[config.mk]
export PLATFORM = asap7
export DESIGN_NAME = stats_seq_engine
export DESIGN_NICKNAME = d
export VERILOG_FILES = /design/src/rtl/stats_seq_engine.sv
export SDC_FILE = /design/constraint.sdc
export NUM_CORES = 1
export LEC_CHECK = 0
export BUFFER_PORTS_ARGS = -buffer_cell BUFx4_ASAP7_75t_R
export CAP_MARGIN = 20
export CORE_ASPECT_RATIO = 1.4
export CORE_MARGIN = 2.5
export CORE_UTILIZATION = 46
export CORNER = BC
export CTS_CLUSTER_DIAMETER = 8
export DETAILED_ROUTE_END_ITERATION = 6
export MAX_ROUTING_LAYER = M5
export PLACE_DENSITY = 0.66
export SLEW_MARGIN = 30
export SYNTH_ARGS = -nofsm -noshare
export SYNTH_HDL_FRONTEND = slang
export SYNTH_SLANG_ARGS = --single-unit
[constraint.sdc]
# times in ps, capacitances in fF
create_clock -name CLK -period 430 [get_ports CLK]
set_input_delay 43 -clock CLK [delete_from_list [all_inputs] [get_ports CLK]]
set_output_delay 43 -clock CLK [all_outputs]
set_load 3 [all_outputs]
[src/rtl/stats_seq_engine.sv]
// stats_seq_engine: sequences N memory reads from BASE_ADDR and produces
// max, min, sum and average of the block in one pass, with a restoring
// divider for the average and signed/unsigned compare selected per run.
module stats_seq_engine #(
  parameter int DATA_W  = 8,
  parameter int ADDR_W  = 8,
  parameter int CNT_W   = 8,
  parameter int MEM_LAT = 1
) (
  input  logic                    CLK,
  input  logic                    RESET,
  input  logic                    START,
  input  logic                    SIGNED_MODE,
  input  logic [ADDR_W-1:0]       BASE_ADDR,
  input  logic [CNT_W-1:0]        COUNT,
  output logic [ADDR_W-1:0]       MEM_ADDR,
  output logic                    MEM_RD,
  input  logic [DATA_W-1:0]       MEM_DATA,
  output logic                    BUSY,
  output logic                    DONE,
  output logic                    ERR,
  output logic [DATA_W-1:0]       MAX_OUT,
  output logic [DATA_W-1:0]       MIN_OUT,
  output logic [DATA_W+CNT_W-1:0] SUM_OUT,
  output logic [DATA_W-1:0]       AVG_OUT
);

  localparam int SUM_W  = DATA_W + CNT_W;
  localparam int DCNT_W = $clog2(SUM_W + 1);

  typedef enum logic [2:0] {IDLE, ISSUE, WAIT, ACC, DIV, FIN} state_t;

  state_t state, state_nxt;

  // control state
  logic              err_flag;
  logic              first;
  logic [CNT_W-1:0]  cnt;
  logic [1:0]        wait_cnt;
  logic [DCNT_W-1:0] div_cnt;

  // datapath state
  logic                    sgn;
  logic [CNT_W-1:0]        n_div;
  logic [DATA_W-1:0]       acc_max;
  logic [DATA_W-1:0]       acc_min;
  logic signed [SUM_W-1:0] acc_sum;
  logic [SUM_W-1:0]        quo;
  logic [CNT_W-1:0]        rem;
  logic                    neg;

  // combinational datapath results
  logic signed [SUM_W-1:0] data_ext;
  logic signed [SUM_W-1:0] sum_nxt;
  logic [DATA_W-1:0]       max_nxt;
  logic [DATA_W-1:0]       min_nxt;
  logic [CNT_W:0]          rem_sh;
  logic                    sub_ok;
  logic [CNT_W-1:0]        rem_nxt;
  logic [SUM_W-1:0]        quo_nxt;
  logic                    last_elem;
  logic                    div_last;

  // Widen an element to the accumulator width, honouring the compare mode.
  function automatic logic signed [SUM_W-1:0] extend(input logic [DATA_W-1:0] d,
                                                      input logic s);
    return s ? {{CNT_W{d[DATA_W-1]}}, d} : {{CNT_W{1'b0}}, d};
  endfunction

  // a > b under signed or unsigned interpretation.
  function automatic logic greater(input logic [DATA_W-1:0] a,
                                   input logic [DATA_W-1:0] b,
                                   input logic s);
    if (s) return $signed(a) > $signed(b);
    return a > b;
  endfunction

  // Absolute value of the sum in signed mode; raw value otherwise.
  function automatic logic [SUM_W-1:0] magnitude(input logic [SUM_W-1:0] v,
                                                 input logic s);
    return (s && v[SUM_W-1]) ? -v : v;
  endfunction

  // Restore the sign of the quotient (truncation toward zero).
  function automatic logic [DATA_W-1:0] apply_sign(input logic [DATA_W-1:0] m,
                                                   input logic n);
    return n ? -m : m;
  endfunction

  // Element accumulate and one restoring-division step.
  always_comb begin
    data_ext  = extend(MEM_DATA, sgn);
    sum_nxt   = first ? data_ext : acc_sum + data_ext;
    max_nxt   = (first || greater(MEM_DATA, acc_max, sgn)) ? MEM_DATA : acc_max;
    min_nxt   = (first || greater(acc_min, MEM_DATA, sgn)) ? MEM_DATA : acc_min;
    rem_sh    = {rem, quo[SUM_W-1]};
    sub_ok    = rem_sh >= {1'b0, n_div};
    rem_nxt   = sub_ok ? CNT_W'(rem_sh - {1'b0, n_div}) : rem_sh[CNT_W-1:0];
    quo_nxt   = {quo[SUM_W-2:0], sub_ok};
    last_elem = (cnt == CNT_W'(1));
    div_last  = (div_cnt == DCNT_W'(SUM_W - 1));
  end

  // FSM state register.
  always_ff @(posedge CLK) begin
    if (!RESET) state <= IDLE;
    else        state <= state_nxt;
  end

  // FSM next-state and state-decoded strobes.
  always_comb begin
    state_nxt = state;
    MEM_RD    = 1'b0;
    BUSY      = 1'b0;
    DONE      = 1'b0;
    ERR       = 1'b0;
    case (state)
      IDLE: begin
        if (START) state_nxt = (COUNT == '0) ? FIN : ISSUE;
      end
      ISSUE: begin
        MEM_RD    = 1'b1;
        BUSY      = 1'b1;
        state_nxt = (MEM_LAT == 1) ? ACC : WAIT;
      end
      WAIT: begin
        BUSY = 1'b1;
        if (wait_cnt == 2'(MEM_LAT - 2)) state_nxt = ACC;
      end
      ACC: begin
        BUSY      = 1'b1;
        state_nxt = last_elem ? DIV : ISSUE;
      end
      DIV: begin
        BUSY = 1'b1;
        if (div_last) state_nxt = FIN;
      end
      FIN: begin
        DONE      = 1'b1;
        ERR       = err_flag;
        state_nxt = IDLE;
      end
      default: state_nxt = IDLE;
    endcase
  end

  // Control registers, address sequencing and result outputs.
  always_ff @(posedge CLK) begin
    if (!RESET) begin
      MEM_ADDR <= '0;
      MAX_OUT  <= '0;
      MIN_OUT  <= '0;
      SUM_OUT  <= '0;
      AVG_OUT  <= '0;
      err_flag <= 1'b0;
      first    <= 1'b0;
      cnt      <= '0;
      wait_cnt <= '0;
      div_cnt  <= '0;
    end else begin
      case (state)
        IDLE: begin
          if (START) begin
            cnt      <= COUNT;
            first    <= 1'b1;
            err_flag <= (COUNT == '0);
            if (COUNT == '0) begin
              MAX_OUT <= '0;
              MIN_OUT <= '0;
              SUM_OUT <= '0;
              AVG_OUT <= '0;
            end else begin
              MEM_ADDR <= BASE_ADDR;
            end
          end
        end
        ISSUE: wait_cnt <= '0;
        WAIT:  wait_cnt <= wait_cnt + 1'b1;
        ACC: begin
          first   <= 1'b0;
          cnt     <= cnt - 1'b1;
          div_cnt <= '0;
          if (!last_elem) MEM_ADDR <= MEM_ADDR + 1'b1;
        end
        DIV: begin
          div_cnt <= div_cnt + 1'b1;
          if (div_last) begin
            MAX_OUT <= acc_max;
            MIN_OUT <= acc_min;
            SUM_OUT <= acc_sum;
            AVG_OUT <= apply_sign(quo_nxt[DATA_W-1:0], neg);
          end
        end
        default: ;
      endcase
    end
  end

  // Datapath registers: latched mode/count, accumulators and divider.
  always_ff @(posedge CLK) begin
    case (state)
      IDLE: begin
        if (START) begin
          sgn   <= SIGNED_MODE;
          n_div <= COUNT;
        end
      end
      ACC: begin
        acc_max <= max_nxt;
        acc_min <= min_nxt;
        acc_sum <= sum_nxt;
        if (last_elem) begin
          quo <= magnitude(sum_nxt, sgn);
          rem <= '0;
          neg <= sgn & sum_nxt[SUM_W-1];
        end
      end
      DIV: begin
        quo <= quo_nxt;
        rem <= rem_nxt;
      end
      default: ;
    endcase
  end

endmodule
# Word level (Yosys, flattened, before mapping)
# Cells that the tools add are included.
totals:
  romBits: 0
  regBits: 134
  out_inout_bits: 52
  latch_bits: 0
  mem_count: 0
  word_cells: 113
  in_bits: 28
  ramBits: 0
classes:
  add_sub_neg: 8
  mux: 46
  bitwise_logic: 1
  div_mod_pow: 0
  n_eq_ne: 15
  shift: 0
  order_cmp: 5
  multipliers: 0
  n_reduce_logical: 19
ops:
  columns: ["operator", "n"]
  rows:
  - ["16-bit 2-to-1 mux", 7]
  - ["8-bit 2-to-1 mux", 12]
  - ["8-bit one-hot mux with 2 select lines", 6]
  - ["16-bit one-hot mux with 2 select lines", 2]
  - ["8-bit greater-than comparator", 4]
  - ["16-bit adder", 1]
  - ["16-bit negation", 1]
  - ["3-bit 2-to-1 mux", 5]
  - ["3-bit one-hot mux with 5 select lines", 1]
  - ["2-bit != test (second input constant)", 7]
  - ["2-bit AND reduction", 6]
  - ["1-bit 2-to-1 mux", 10]
  - ["5-bit one-hot mux with 2 select lines", 1]
  - ["9-bit by 8-bit >= comparator with 1-bit output", 1]
  - ["8-bit by 1-bit adder with 8-bit output (second input constant)", 1]
  - ["8-bit by 1-bit equality test with 1-bit output (second input constant)", 1]
  - ["8-bit logical NOT", 1]
  - ["8-bit negation", 1]
  - ["4-bit AND reduction", 2]
  - ["2-bit nonzero test", 4]
  - ["8-bit by 1-bit subtractor with 8-bit output (second input constant)", 1]
  - ["8-bit subtractor", 1]
  - ["3-bit by 2-bit equality test with 1-bit output (second input constant)", 2]
  - ["3-bit equality test (second input constant)", 2]
  - ["13 further kinds", 14]

# Longest topological paths before layout
# Gate-level depths: netlist of the first run.
logic_depth:
  depth_word: 7
  ltp_mapped: 16
  mapped_depth_nobuf: 15

# Worst setup path after synthesis of the first run
# Ideal clock, no wire load.
synth_path:
  path_kind: "in2reg"
  from: "in MEM_DATA[0]"
  to: "reg quo[14]"
  setup_ps: 15.0
  slack_ps: 96.6
  required_time_ps: 415.0
  cell_stages: 13
  n_path_buf: 1
  t_arrival_ps: 318.4
  cell_sequence: "BUFx2 AND2x2 FAx1 INVx1 MAJx2 MAJx2 OA31x2 OA211x2 NAND3x1 OR5x2 OA31x2 XOR2x2 AO21x2"
synth_between:
  elab_chain_cells: 7
  word_cells_on_any_way: 8
  cone_classes: "add/sub (2); mux (5); reduce/logical (1)"
synth_lines:
  columns: ["element", "line_no", "text"]
  rows:
  - ["start, declared", "18", "input logic [DATA_W-1:0] MEM_DATA,"]
  - ["16-bit 2-to-1 mux (*)", "67", "return s ? {{CNT_W{d[DATA_W-1]}}, d} : {{CNT_W{1'b0}}, d};"]
  - ["16-bit adder", "93", "sum_nxt = first ? data_ext : acc_sum + data_ext;"]
  - ["16-bit 2-to-1 mux (*)", "93", null]
  - ["16-bit negation / 1-bit logical AND (equally long branches)", "81", "return (s && v[SUM_W-1]) ? -v : v;"]
  - ["16-bit 2-to-1 mux (*)", "81", null]
  - ["16-bit 2-to-1 mux (*)", "212", "if (last_elem) begin"]
  - ["16-bit one-hot mux with 2 select lines (*)", "201", "case (state)"]
  - ["end signal, assigned", "213", "quo <= magnitude(sum_nxt, sgn);"]
  - ["end signal, assigned", "219", "quo <= quo_nxt;"]
  - ["end, declared", "48", "logic [SUM_W-1:0] quo;"]
# Every way passes the cells marked *; elsewhere a longest branch is shown, timed or not. The select of a mux whose other input is x is not followed.
# A chain may end at the register's enable or synchronous reset.

# Final worst setup path of the first run
layout_path:
  from: "reg sgn"
  to: "reg quo[14]"
layout_between:
  elab_chain_cells: 7
  word_cells_on_any_way: 8
  cone_classes: "add/sub (2); mux (5); reduce/logical (1)"
layout_lines:
  columns: ["element", "line_no", "text"]
  rows:
  - ["start, declared", "43", "logic sgn;"]
  - ["start signal, assigned", "204", "sgn <= SIGNED_MODE;"]
  - ["16-bit 2-to-1 mux", "67", null]
  - ["16-bit adder", "93", null]
  - ["16-bit 2-to-1 mux", "93", null]
  - ["16-bit negation / 1-bit logical AND (equally long branches)", "81", null]
  - ["16-bit 2-to-1 mux (*)", "81", null]
  - ["16-bit 2-to-1 mux (*)", "212", null]
  - ["16-bit one-hot mux with 2 select lines (*)", "201", null]
# Marks and branches as above.

==> results of run 1 <==
Yosys cell counts (5+ instances only):
library cell	instances	share of area [%]
OAI21x1	17	1.6
OA211x2	13	1.2
AND3x1	30	2.2
MAJx2	13	1.4
AND4x1	13	1.1
AO22x1	6	0.65
NAND2x1	46	3.3
INVx1	104	3.7
OR3x1	31	2.2
AND2x2	74	5.3
AO21x1	95	6.8
AOI21x1	11	1.1
OAI22x1	61	7.3
BUFx2	58	3.5
OA21x2	46	3.9
DFFHQNx1	134	32
OR4x1	11	0.92
NOR2x1	43	3.1
AO221x1	6	0.72
BUFx6f	5	0.60
XOR2x2	19	2.5
BUFx3	7	0.50
XNOR2x2	37	4.9
OR2x2	16	1.2
AO32x1	12	1.2
AOI211x1	7	1.0
worst register-to-register path, stage delays in order, from the launching register on:
cell	delay [ps]
DFFHQNx1	63
INVx2	32
NAND2x1	35
OA22x2	37
OA211x2	29
AO21x1	20
AO21x1	45
OA31x2	38
XOR2x2	24
AO21x2	14
worst paths after layout:
path,to,from,depth (start not counted)
min reg2reg,AVG_OUT[4]$_SDFFE_PN0P_,AVG_OUT[4]$_SDFFE_PN0P_,1
max,quo[14]$_DFFE_PP_,sgn$_DFFE_PP_,9
min,acc_max[0]$_DFFE_PP_,MEM_DATA[0],2
max reg2reg,quo[14]$_DFFE_PP_,sgn$_DFFE_PP_,9
layer usage:
layer | track usage, % | vias to the layer above | share of wire [%] | routed length, um
M7 | - | - | 0 | 0
M6 | - | 0 | 0 | 0
M5 | 1.77 | 0 | 2.5 | 61
M4 | 2.56 | 49 | 8.7 | 215
M3 | 12.9 | 332 | 48 | 1190
M2 | 14.6 | 4531 | 41 | 1000
M1 | - | 3371 | - | -
stage by stage:
stage	power (W)	cells
6_report	0.00334	1149
5_1_grt	0.00345	1149
4_1_cts	0.00335	1149
3_5_place_dp	0.00271	1117
3_3_place_gp	0.00270	1117
2_1_floorplan	0.00259	963
registers in the layout, summed over array words and instances, names as in the netlist, 3 cells and up:
| register | flops |
|---|---|
| MEM_ADDR | 8 |
| SUM_OUT | 16 |
| acc_min | 8 |
| n_div | 8 |
| AVG_OUT | 8 |
| MIN_OUT | 8 |
| state | 3 |
| cnt | 8 |
| rem | 8 |
| MAX_OUT | 8 |
| acc_sum | 16 |
| acc_max | 8 |
| div_cnt | 5 |
| quo | 16 |
report_power, final:
group / switching, W / internal, W
clock: 0.000219 / 0.000427
sequential: 0.000253 / 0.000739
combinational: 0.000768 / 0.000933
total: 0.00124 / 0.00210
area by class of cell:
cell class,instances,area [sq um]
clock buffers,26,6.25
flip-flops and latches,134,39.1
inverters,108,4.86
well taps,140,4.08
fillers,1304,123
clock inverters,6,0.846
multi-input cells,649,71.9
repair buffers,86,8.68
kinds of logic (layout without fill, tap and decap cells):
| group | count (synthesis) | count (layout) | synth area share (%) |
|---|---|---|---|
| compound gates | 294 | 294 | 28.3 |
| simple gates | 279 | 279 | 20.9 |
| buf+inv | 180 | 226 | 8.76 |
| flops | 134 | 134 | 32.1 |
| xor+xnor | 59 | 59 | 7.82 |
| fa+ha+maj | 17 | 17 | 2.07 |
==> metrics, run 1 <==
CTS Root Cell BUFx4; gpl congestion around 0.62; fraction of registers with async set/reset 0%; largest net degree at the start of global routing 43; I/O pin count 80; H-tree Lvls 4; flop-to-flop setup slack 85 ps; #FFs+latches synth about 130; Slew headroom 55.1%; Synth Instances 963; vias in the first global route between 7k and 8k; Worst-Skew Late Latency ~63 ps; Ant. Diodes 0; Initial Util 47.1%; clk sinks about 130; Post-DRT Antenna Nets 0; CTS tree done; die width 18.7 um; dpl hpwl 1840 um; wire length of the first global-routing pass around 3900 um; commonest cells after routing, fill and taps aside 134 x DFFHQNx1, 104 x INVx1, 95 x AO21x1, 80 x BUFx4, 74 x AND2x2; Port Buf Inserts 79; CP peak stage delay 63 ps; critical path class reg -> reg; hold slack 6.63 ps; dpl cell area 129 sq um; P&R area growth vs syn 11.6%; total negative slack 0 ps; Critical Path Start Type flop; post-cts sizing count 0; core area 258 sq um; fin crit share 80.3%; WP buf/inv 1; nets 1028; slowest stage cell on the critical path DFFHQNx1; Main synth FF type DFFHQNx1; Least-Margin Pin Slew 144 ps; CP arrival around 400 ps; Worst VDD drop 0.00517 V; layout cell share with drive strength beyond 1 a little over a third; Worst EP required 484 ps; Mapped Nets 995; CTS clock-pin slew for the worst setup and hold paths 13 ps; class of the worst hold path in -> reg; outcome finished clean; setup bufs post-CTS 0; deepest clock path buffer count 2; setup violators final 0; fin util 52.5%; Yosys Warn Count 1; P per Cell Area 24600 nW/um^2; DR pass1 iterations 4; mapped cell area about 120 sq um; gr ovfl total 0; CP Cell Sequence INVx2, NAND2x1, OA22x2, OA211x2, AO21x1, AO21x1, OA31x2, XOR2x2, AO21x2; full die area 454 sq um; Max Freq 2.90 GHz; most common cell after layout, fill and taps aside DFFHQNx1; total CTS buffers 17; register area share after synthesis 32.1%; RSZ-0062 raised after global routing no; Leakage 88.7 nW; WL final 2470 um; Overall Global Routing Usage 8.52%; CP dominant cell by count AO21x1; fin worst setup slack 84.6 ps; Post-CTS Hold Fix Bufs 0; cell family with most CP delay compound AO/OA/AOI/OAI gates; vias per cell 7.21; Avg Inst Size Synth 0.126 sq um; initial DRC count 186; Die Height about 24 um; max-slew violations 0; CP Capture Type flop; Via Count 8283; Synth cell types 49; final hold viol count 0; pre-CTS setup slack 79.1 ps; routed len/inst 2.15 um; crit-path max FO 15; # DRC 0; Fin Clk Skew 4.00 ps; row cnt 70; Min Clock Period, post-route 345 ps; Max Cap Viol 0; design area 136 sq um
Note: power is estimated with default switching activity, not from simulation.
==> run 2, diff against run 1 <==
Settings changed: ABC_AREA set to 1, PLACE_DENSITY 0.66 to 0.68.
Clock period 430 ps to 310 ps, I/O delays scaled along.
==> metrics, run 2 <==
outcome finished clean; Fin Clk Skew 4.59 ps; vias per cell 6.74; CP peak stage delay 39 ps; die width 19.1 um; flip-flop and latch area slightly below 40 sq um; DR pass1 iterations 4; Mapped Nets about 1.1k; most common cell after layout, fill and taps aside INVx1; mapped cell area ~130 sq um; wl on M2 975 um; hold depth 2; Min Clock Period, post-route 299 ps; Ant. Diodes 0; Max Cap Viol 0; #FFs+latches synth 134; CP arrival 351 ps; deepest clock path buffer count 2; # fillers 1402; core area 272 sq um; Max Freq ~3.3 GHz; WL final approximately 2800 um; initial DRC count 152; routed len/inst 2.05 um; Via Count between 9k and 10k; gr ovfl total 0; Synth cell types 41; Critical Path Start Type flop; critical path class reg -> reg; pre-CTS setup slack roughly 0.34 ps; P per Cell Area 25900 nW/um^2; Yosys Warn Count 1; CTS Root Cell BUFx4; wire length of the first global-routing pass 4440 um; fraction of registers with async set/reset 0%; total negative slack 0 ps; slowest stage cell on the critical path DFFHQNx1; M4 WL around 280 um; Least-Margin Pin Slew 116 ps; CTS tree done; layout cell share with drive strength beyond 1 28.2%; I/O pin count 80; CP Capture Type flop; CTS clock-pin slew for the worst setup and hold paths 12 ps; Slew headroom 63.8%; fin crit share 96.5%; origin of the worst setup path acc_sum[0]$_DFFE_PP_; Worst Min Path Start RESET; CP Cell Sequence INVx1, NAND2x1, INVx2, FAx1, INVx1, XOR2x2, AOI21x1, NOR2x1, NAND2x1, NOR2x1, NAND3x1, NOR2x1, NAND2x1, OAI21x1, AND2x2, OAI21x1; Avg Inst Size Synth 0.116 sq um; full die area about 470 sq um; Die Height ~25 um; max-slew violations 0; Overall Global Routing Usage about a tenth; Synth Instances 1102; gpl congestion 0.651; H-tree Lvls 4; total CTS buffers 17; # DRC 0; crit-path max FO 4; row cnt slightly above 70; Initial Util 46.9%; vias in the first global route between 8k and 9k; Post-DRT Antenna Nets 0; setup violators final 0; Leakage between 90 and 100 nW; Worst VDD drop about 0.0063 V; biggest regs SUM_OUT x16, acc_sum x16, quo x16; P&R area growth vs syn 15.7%; nets 1242; worst flop-to-flop path startpoint acc_sum[0]$_DFFE_PP_; final hold viol count 0; dominant cells by area after synthesis DFFHQNx1 31%, NOR2x1 8.1%, INVx1 6.9%, AO21x1 5.8%, NAND2x1 5.8%; Main synth FF type DFFHQNx1; Synth top area share 30.6%; cell taking the most area after synthesis DFFHQNx1; clk sinks 134; largest net degree at the start of global routing 40; commonest cells after routing, fill and taps aside 197 x INVx1, 132 x DFFHQNx1, 118 x NOR2x1, 84 x NAND2x1, 84 x AO21x1; R2R depth 16; Worst EP required 362 ps; register area share after synthesis 30.6%; most frequent cell after synthesis INVx1; Port Buf Inserts 79; synth cell count leaders 200 x INVx1, 134 x DFFHQNx1, 118 x NOR2x1, 84 x AO21x1, 84 x NAND2x1; Worst-Skew Late Latency 64 ps; fin worst setup slack 10.9 ps; dpl hpwl 2220 um; class of the worst hold path in -> reg; area occupied by multi-input gates 75.2 sq um; M3 Wirelength roughly 1500 um
## run 2: kinds of logic (layout without fill, tap and decap cells)
kind of cell,Yosys count,after routing,share of synthesized area (%)
xor+xnor,47,47,5.93
flops,134,134,30.6
buf+inv,255,376,10.4
fa+ha+maj,8,8,1.05
simple gates,348,348,25.2
compound gates,310,310,26.8
## run 2: layout make-up
cell class              count  share of cell area, %
clock inverters             4                  0.257
repair buffers            139                   9.05
well taps                 144                   2.85
multi-input cells         713                   51.0
flip-flops and latches    134                   26.5
inverters                 205                   6.21
clock buffers              28                   4.18
## run 2: timing repair
action	4_1_cts	5_1_grt
gates cloned	0	0
setup buffers	0	11
endpoints found under the hold margin	17	0
pin swaps	0	11
gates resized for setup	3	6
endpoints found under the setup margin	1	10
hold buffers	17	0
## run 2: through the flow
step	instance area [sq um]	std cells	utilization, %	power, W	hold WS (ps)
2_1_floorplan	128	1102	-	0.00271	37.6
3_3_place_gp	139	1307	51.0	0.00295	41.9
3_5_place_dp	139	1307	51.0	0.00295	41.4
4_1_cts	147	1356	53.9	0.00380	0.266
5_1_grt	148	1367	54.3	0.00396	0.974
6_report	148	1367	54.3	0.00383	4.63
## run 2: report_power, final
part           leakage [nW]  internal (W)  switching (W)
Combinational          70.3      0.000847        0.00106
Clock                  6.22      0.000566       0.000288
Sequential             21.1      0.000915       0.000151
Total                  97.7       0.00233        0.00150
## run 2: worst paths after layout
path / to / slack, ps
worst min register to register: MEM_ADDR[5]$_SDFFE_PN0P_ / 43
worst max-delay path: quo[13]$_DFFE_PP_ / 11
worst min-delay path: cnt[6]$_SDFFE_PN0P_ / 5
worst max register to register: quo[13]$_DFFE_PP_ / 11
## run 2: routing by layer
metal  vias up  track usage [%]  share of wire [%]
M4          52             3.13                9.9
M2        4978             14.1                 35
M5           0             1.63                2.0
M3         401             16.2                 53
M1        3777                -                  -
M6           0                -                  0
M7           -                -                  0
## run 2: worst max-delay path: cells and delay by family (launching register included)
family | cells | cell delay, ps
and+or+nand+nor | 8 | 144
xor gates and xnor gates | 1 | 21
AOI/OAI and AO/OA | 3 | 32
adders and majority gates | 1 | 16
DFF | 1 | 39
buffers and inverters | 3 | 33
==> run 3, diff against run 2 <==
Settings changed: ABC_AREA 1 to not set.
==> metrics, run 3 (synthesis results as in run 1) <==
R2R depth 12; Fin Clk Skew 4.17 ps; pre-CTS setup slack -9.42 ps; largest net degree at the start of global routing 43; crit-path max FO 9; vias per cell 6.96; Worst Min Path Start COUNT[0]; # fillers 1417; die width roughly 19 um; setup violators final 2; clk sinks about 130; Ant. Diodes 0; critical path class reg -> reg; hold depth 3; dpl hpwl 2000 um; CP peak stage delay 46 ps; total CTS buffers 17; CTS Root Cell BUFx4; CTS tree done; full die area 454 sq um; cell family with most CP delay compound AO/OA/AOI/OAI gates; CP dominant cell by count BUFx3; slowest stage cell on the critical path OR5x2; # DRC 0; clock network power share ~15%; most common cell after layout, fill and taps aside DFFHQNx1; Port Buf Inserts between 70 and 80; Min Clock Period, post-route 315 ps; Initial Util 47.1%; worst r2r dst quo[14]$_DFFE_PP_; CP arrival 369 ps; core area 258 sq um; WP buf/inv 3; Slew headroom 60.8%; P per Cell Area between 30000 and 40000 nW/um^2; WL final 2570 um; vias in the first global route slightly above 8k; fin crit share 102%; I/O pin count 80; Hold EP n_div[0]$_DFFE_PP_; routed len/inst between 2 and 2.5 um; CP Capture Type flop; fin worst setup slack -4.71 ps; hold slack 3.13 ps; Leakage 95.7 nW; failing checks negative setup slack; outcome finished, violations left; CP Cell Sequence INVx1, BUFx3, BUFx3, AO222x2, AND3x4, AO211x2, OA211x2, OR3x1, OR5x2, OA31x2, XOR2x2, AO21x2; gr ovfl total 0; sw frac 37.9%; row cnt 70; layout cell share with drive strength beyond 1 42.2%; P&R area growth vs syn 18.5%; Max Freq 3.18 GHz; biggest regs SUM_OUT x16, acc_sum x16, quo x16; Via Count between 8k and 9k; worst flop-to-flop path startpoint acc_sum[0]$_DFFE_PP_; Critical Path Start Type flop; H-tree Lvls 4; total power 0.00481 W; Overall Global Routing Usage 8.95%; total negative slack -8.63 ps; Worst-Skew Late Latency 64 ps; flip-flop and latch area 39.1 sq um; Comb pwr share 58.3%; DR pass1 iterations 5; nets 1131; flop-to-flop setup slack -5 ps; CTS clock-pin slew for the worst setup and hold paths 12 ps; Flop pwr share 26.9%; deepest clock path buffer count 2; class of the worst hold path in -> reg; Max Cap Viol 0; max-slew violations 0; RSZ-0062 raised after global routing yes; final hold viol count 0; Post-DRT Antenna Nets 0; commonest cells after routing, fill and taps aside 134 x DFFHQNx1, 104 x INVx1, 93 x AO21x1, 90 x BUFx3, 80 x BUFx4; Least-Margin Pin Slew 125 ps; Die Height 24.2 um; Worst VDD drop 0.00711 V; area occupied by multi-input gates 72.1 sq um; P_sw 0.00182 W; wire length of the first global-routing pass 4080 um; initial DRC count 193; gpl congestion 0.635; P_int 0.00299 W; Worst EP required 364 ps
## run 3: changes by cell type in the layout (fill, tap and decap cells not counted), moves of 14 or more
cell,before,now
INVx1,197,104
NOR2x1,118,43
OAI22x1,1,61
BUFx3,37,90
OAI21x1,62,17
AOI21x1,53,11
NAND2x1,84,46
OR3x1,3,31
XNOR2x2,10,37
AND3x1,53,29
AND2x2,57,74
AO32x1,29,12
XOR2x2,35,19
AOI22x1,16,2
## run 3: worst max-delay path by stage
stage | slack [ps] | cells past startpoint | startpoint | endpoint
after floorplan | -17 | 13 | acc_sum[0]$_DFFE_PP_ | quo[14]$_DFFE_PP_
after detailed placement | -9 | 13 | acc_sum[0]$_DFFE_PP_ | quo[14]$_DFFE_PP_
after global placement | -6 | 13 | acc_sum[0]$_DFFE_PP_ | quo[14]$_DFFE_PP_
final | -5 | 12 | acc_sum[0]$_DFFE_PP_ | quo[14]$_DFFE_PP_
after CTS | -3 | 13 | acc_sum[0]$_DFFE_PP_ | quo[14]$_DFFE_PP_
after global routing | -12 | 13 | acc_sum[0]$_DFFE_PP_ | quo[14]$_DFFE_PP_
## run 3: layer usage
metal,vias up,wire length [um],global-route usage [%]
M7,-,0,-
M6,0,0,-
M5,0,55,1.71
M4,49,242,2.92
M3,321,1270,13.8
M2,4774,1000,14.9
M1,3575,-,-
## run 3: metrics by stage
step / utilization, % / instance area [sq um] / cells
2_1_floorplan: - / 122 / 963
3_5_place_dp: 53.0 / 137 / 1203
6_report: 55.8 / 144 / 1252
3_3_place_gp: 53.0 / 137 / 1203
4_1_cts: 55.5 / 143 / 1246
5_1_grt: 55.8 / 144 / 1252
## run 3: power by group through the flow
| stage | Combinational [W] | Sequential (W) | Clock, W |
|---|---|---|---|
| floorplan | 0.00238 | 0.00123 | 0 |
| global placement | 0.00273 | 0.00132 | 0 |
| detailed placement | 0.00275 | 0.00132 | 0 |
| CTS | 0.00277 | 0.00130 | 0.000716 |
| global route | 0.00292 | 0.00131 | 0.000736 |
| finish | 0.00281 | 0.00130 | 0.000709 |
## run 3: area by class of cell
type	count	area share (%)
Tap cell	140	2.83
Clock inverter	13	1.22
Inverter	108	3.37
Timing Repair Buffer	189	12.6
Multi-Input combinational cell	649	50.1
Sequential cell	134	27.1
Clock buffer	19	2.72
## run 3: worst min-delay path, cell delays in order
cell	delay (ps)
BUFx4	18
AND2x2	15
AO21x1	12
## run 3: what timing repair did
item                                   CTS  global route
setup endpoints to repair                5            15
endpoints found under the hold margin   11             0
pin swaps                                6            13
hold buffers                             9             0
setup buffers                            2             6
resized for setup                        2             3
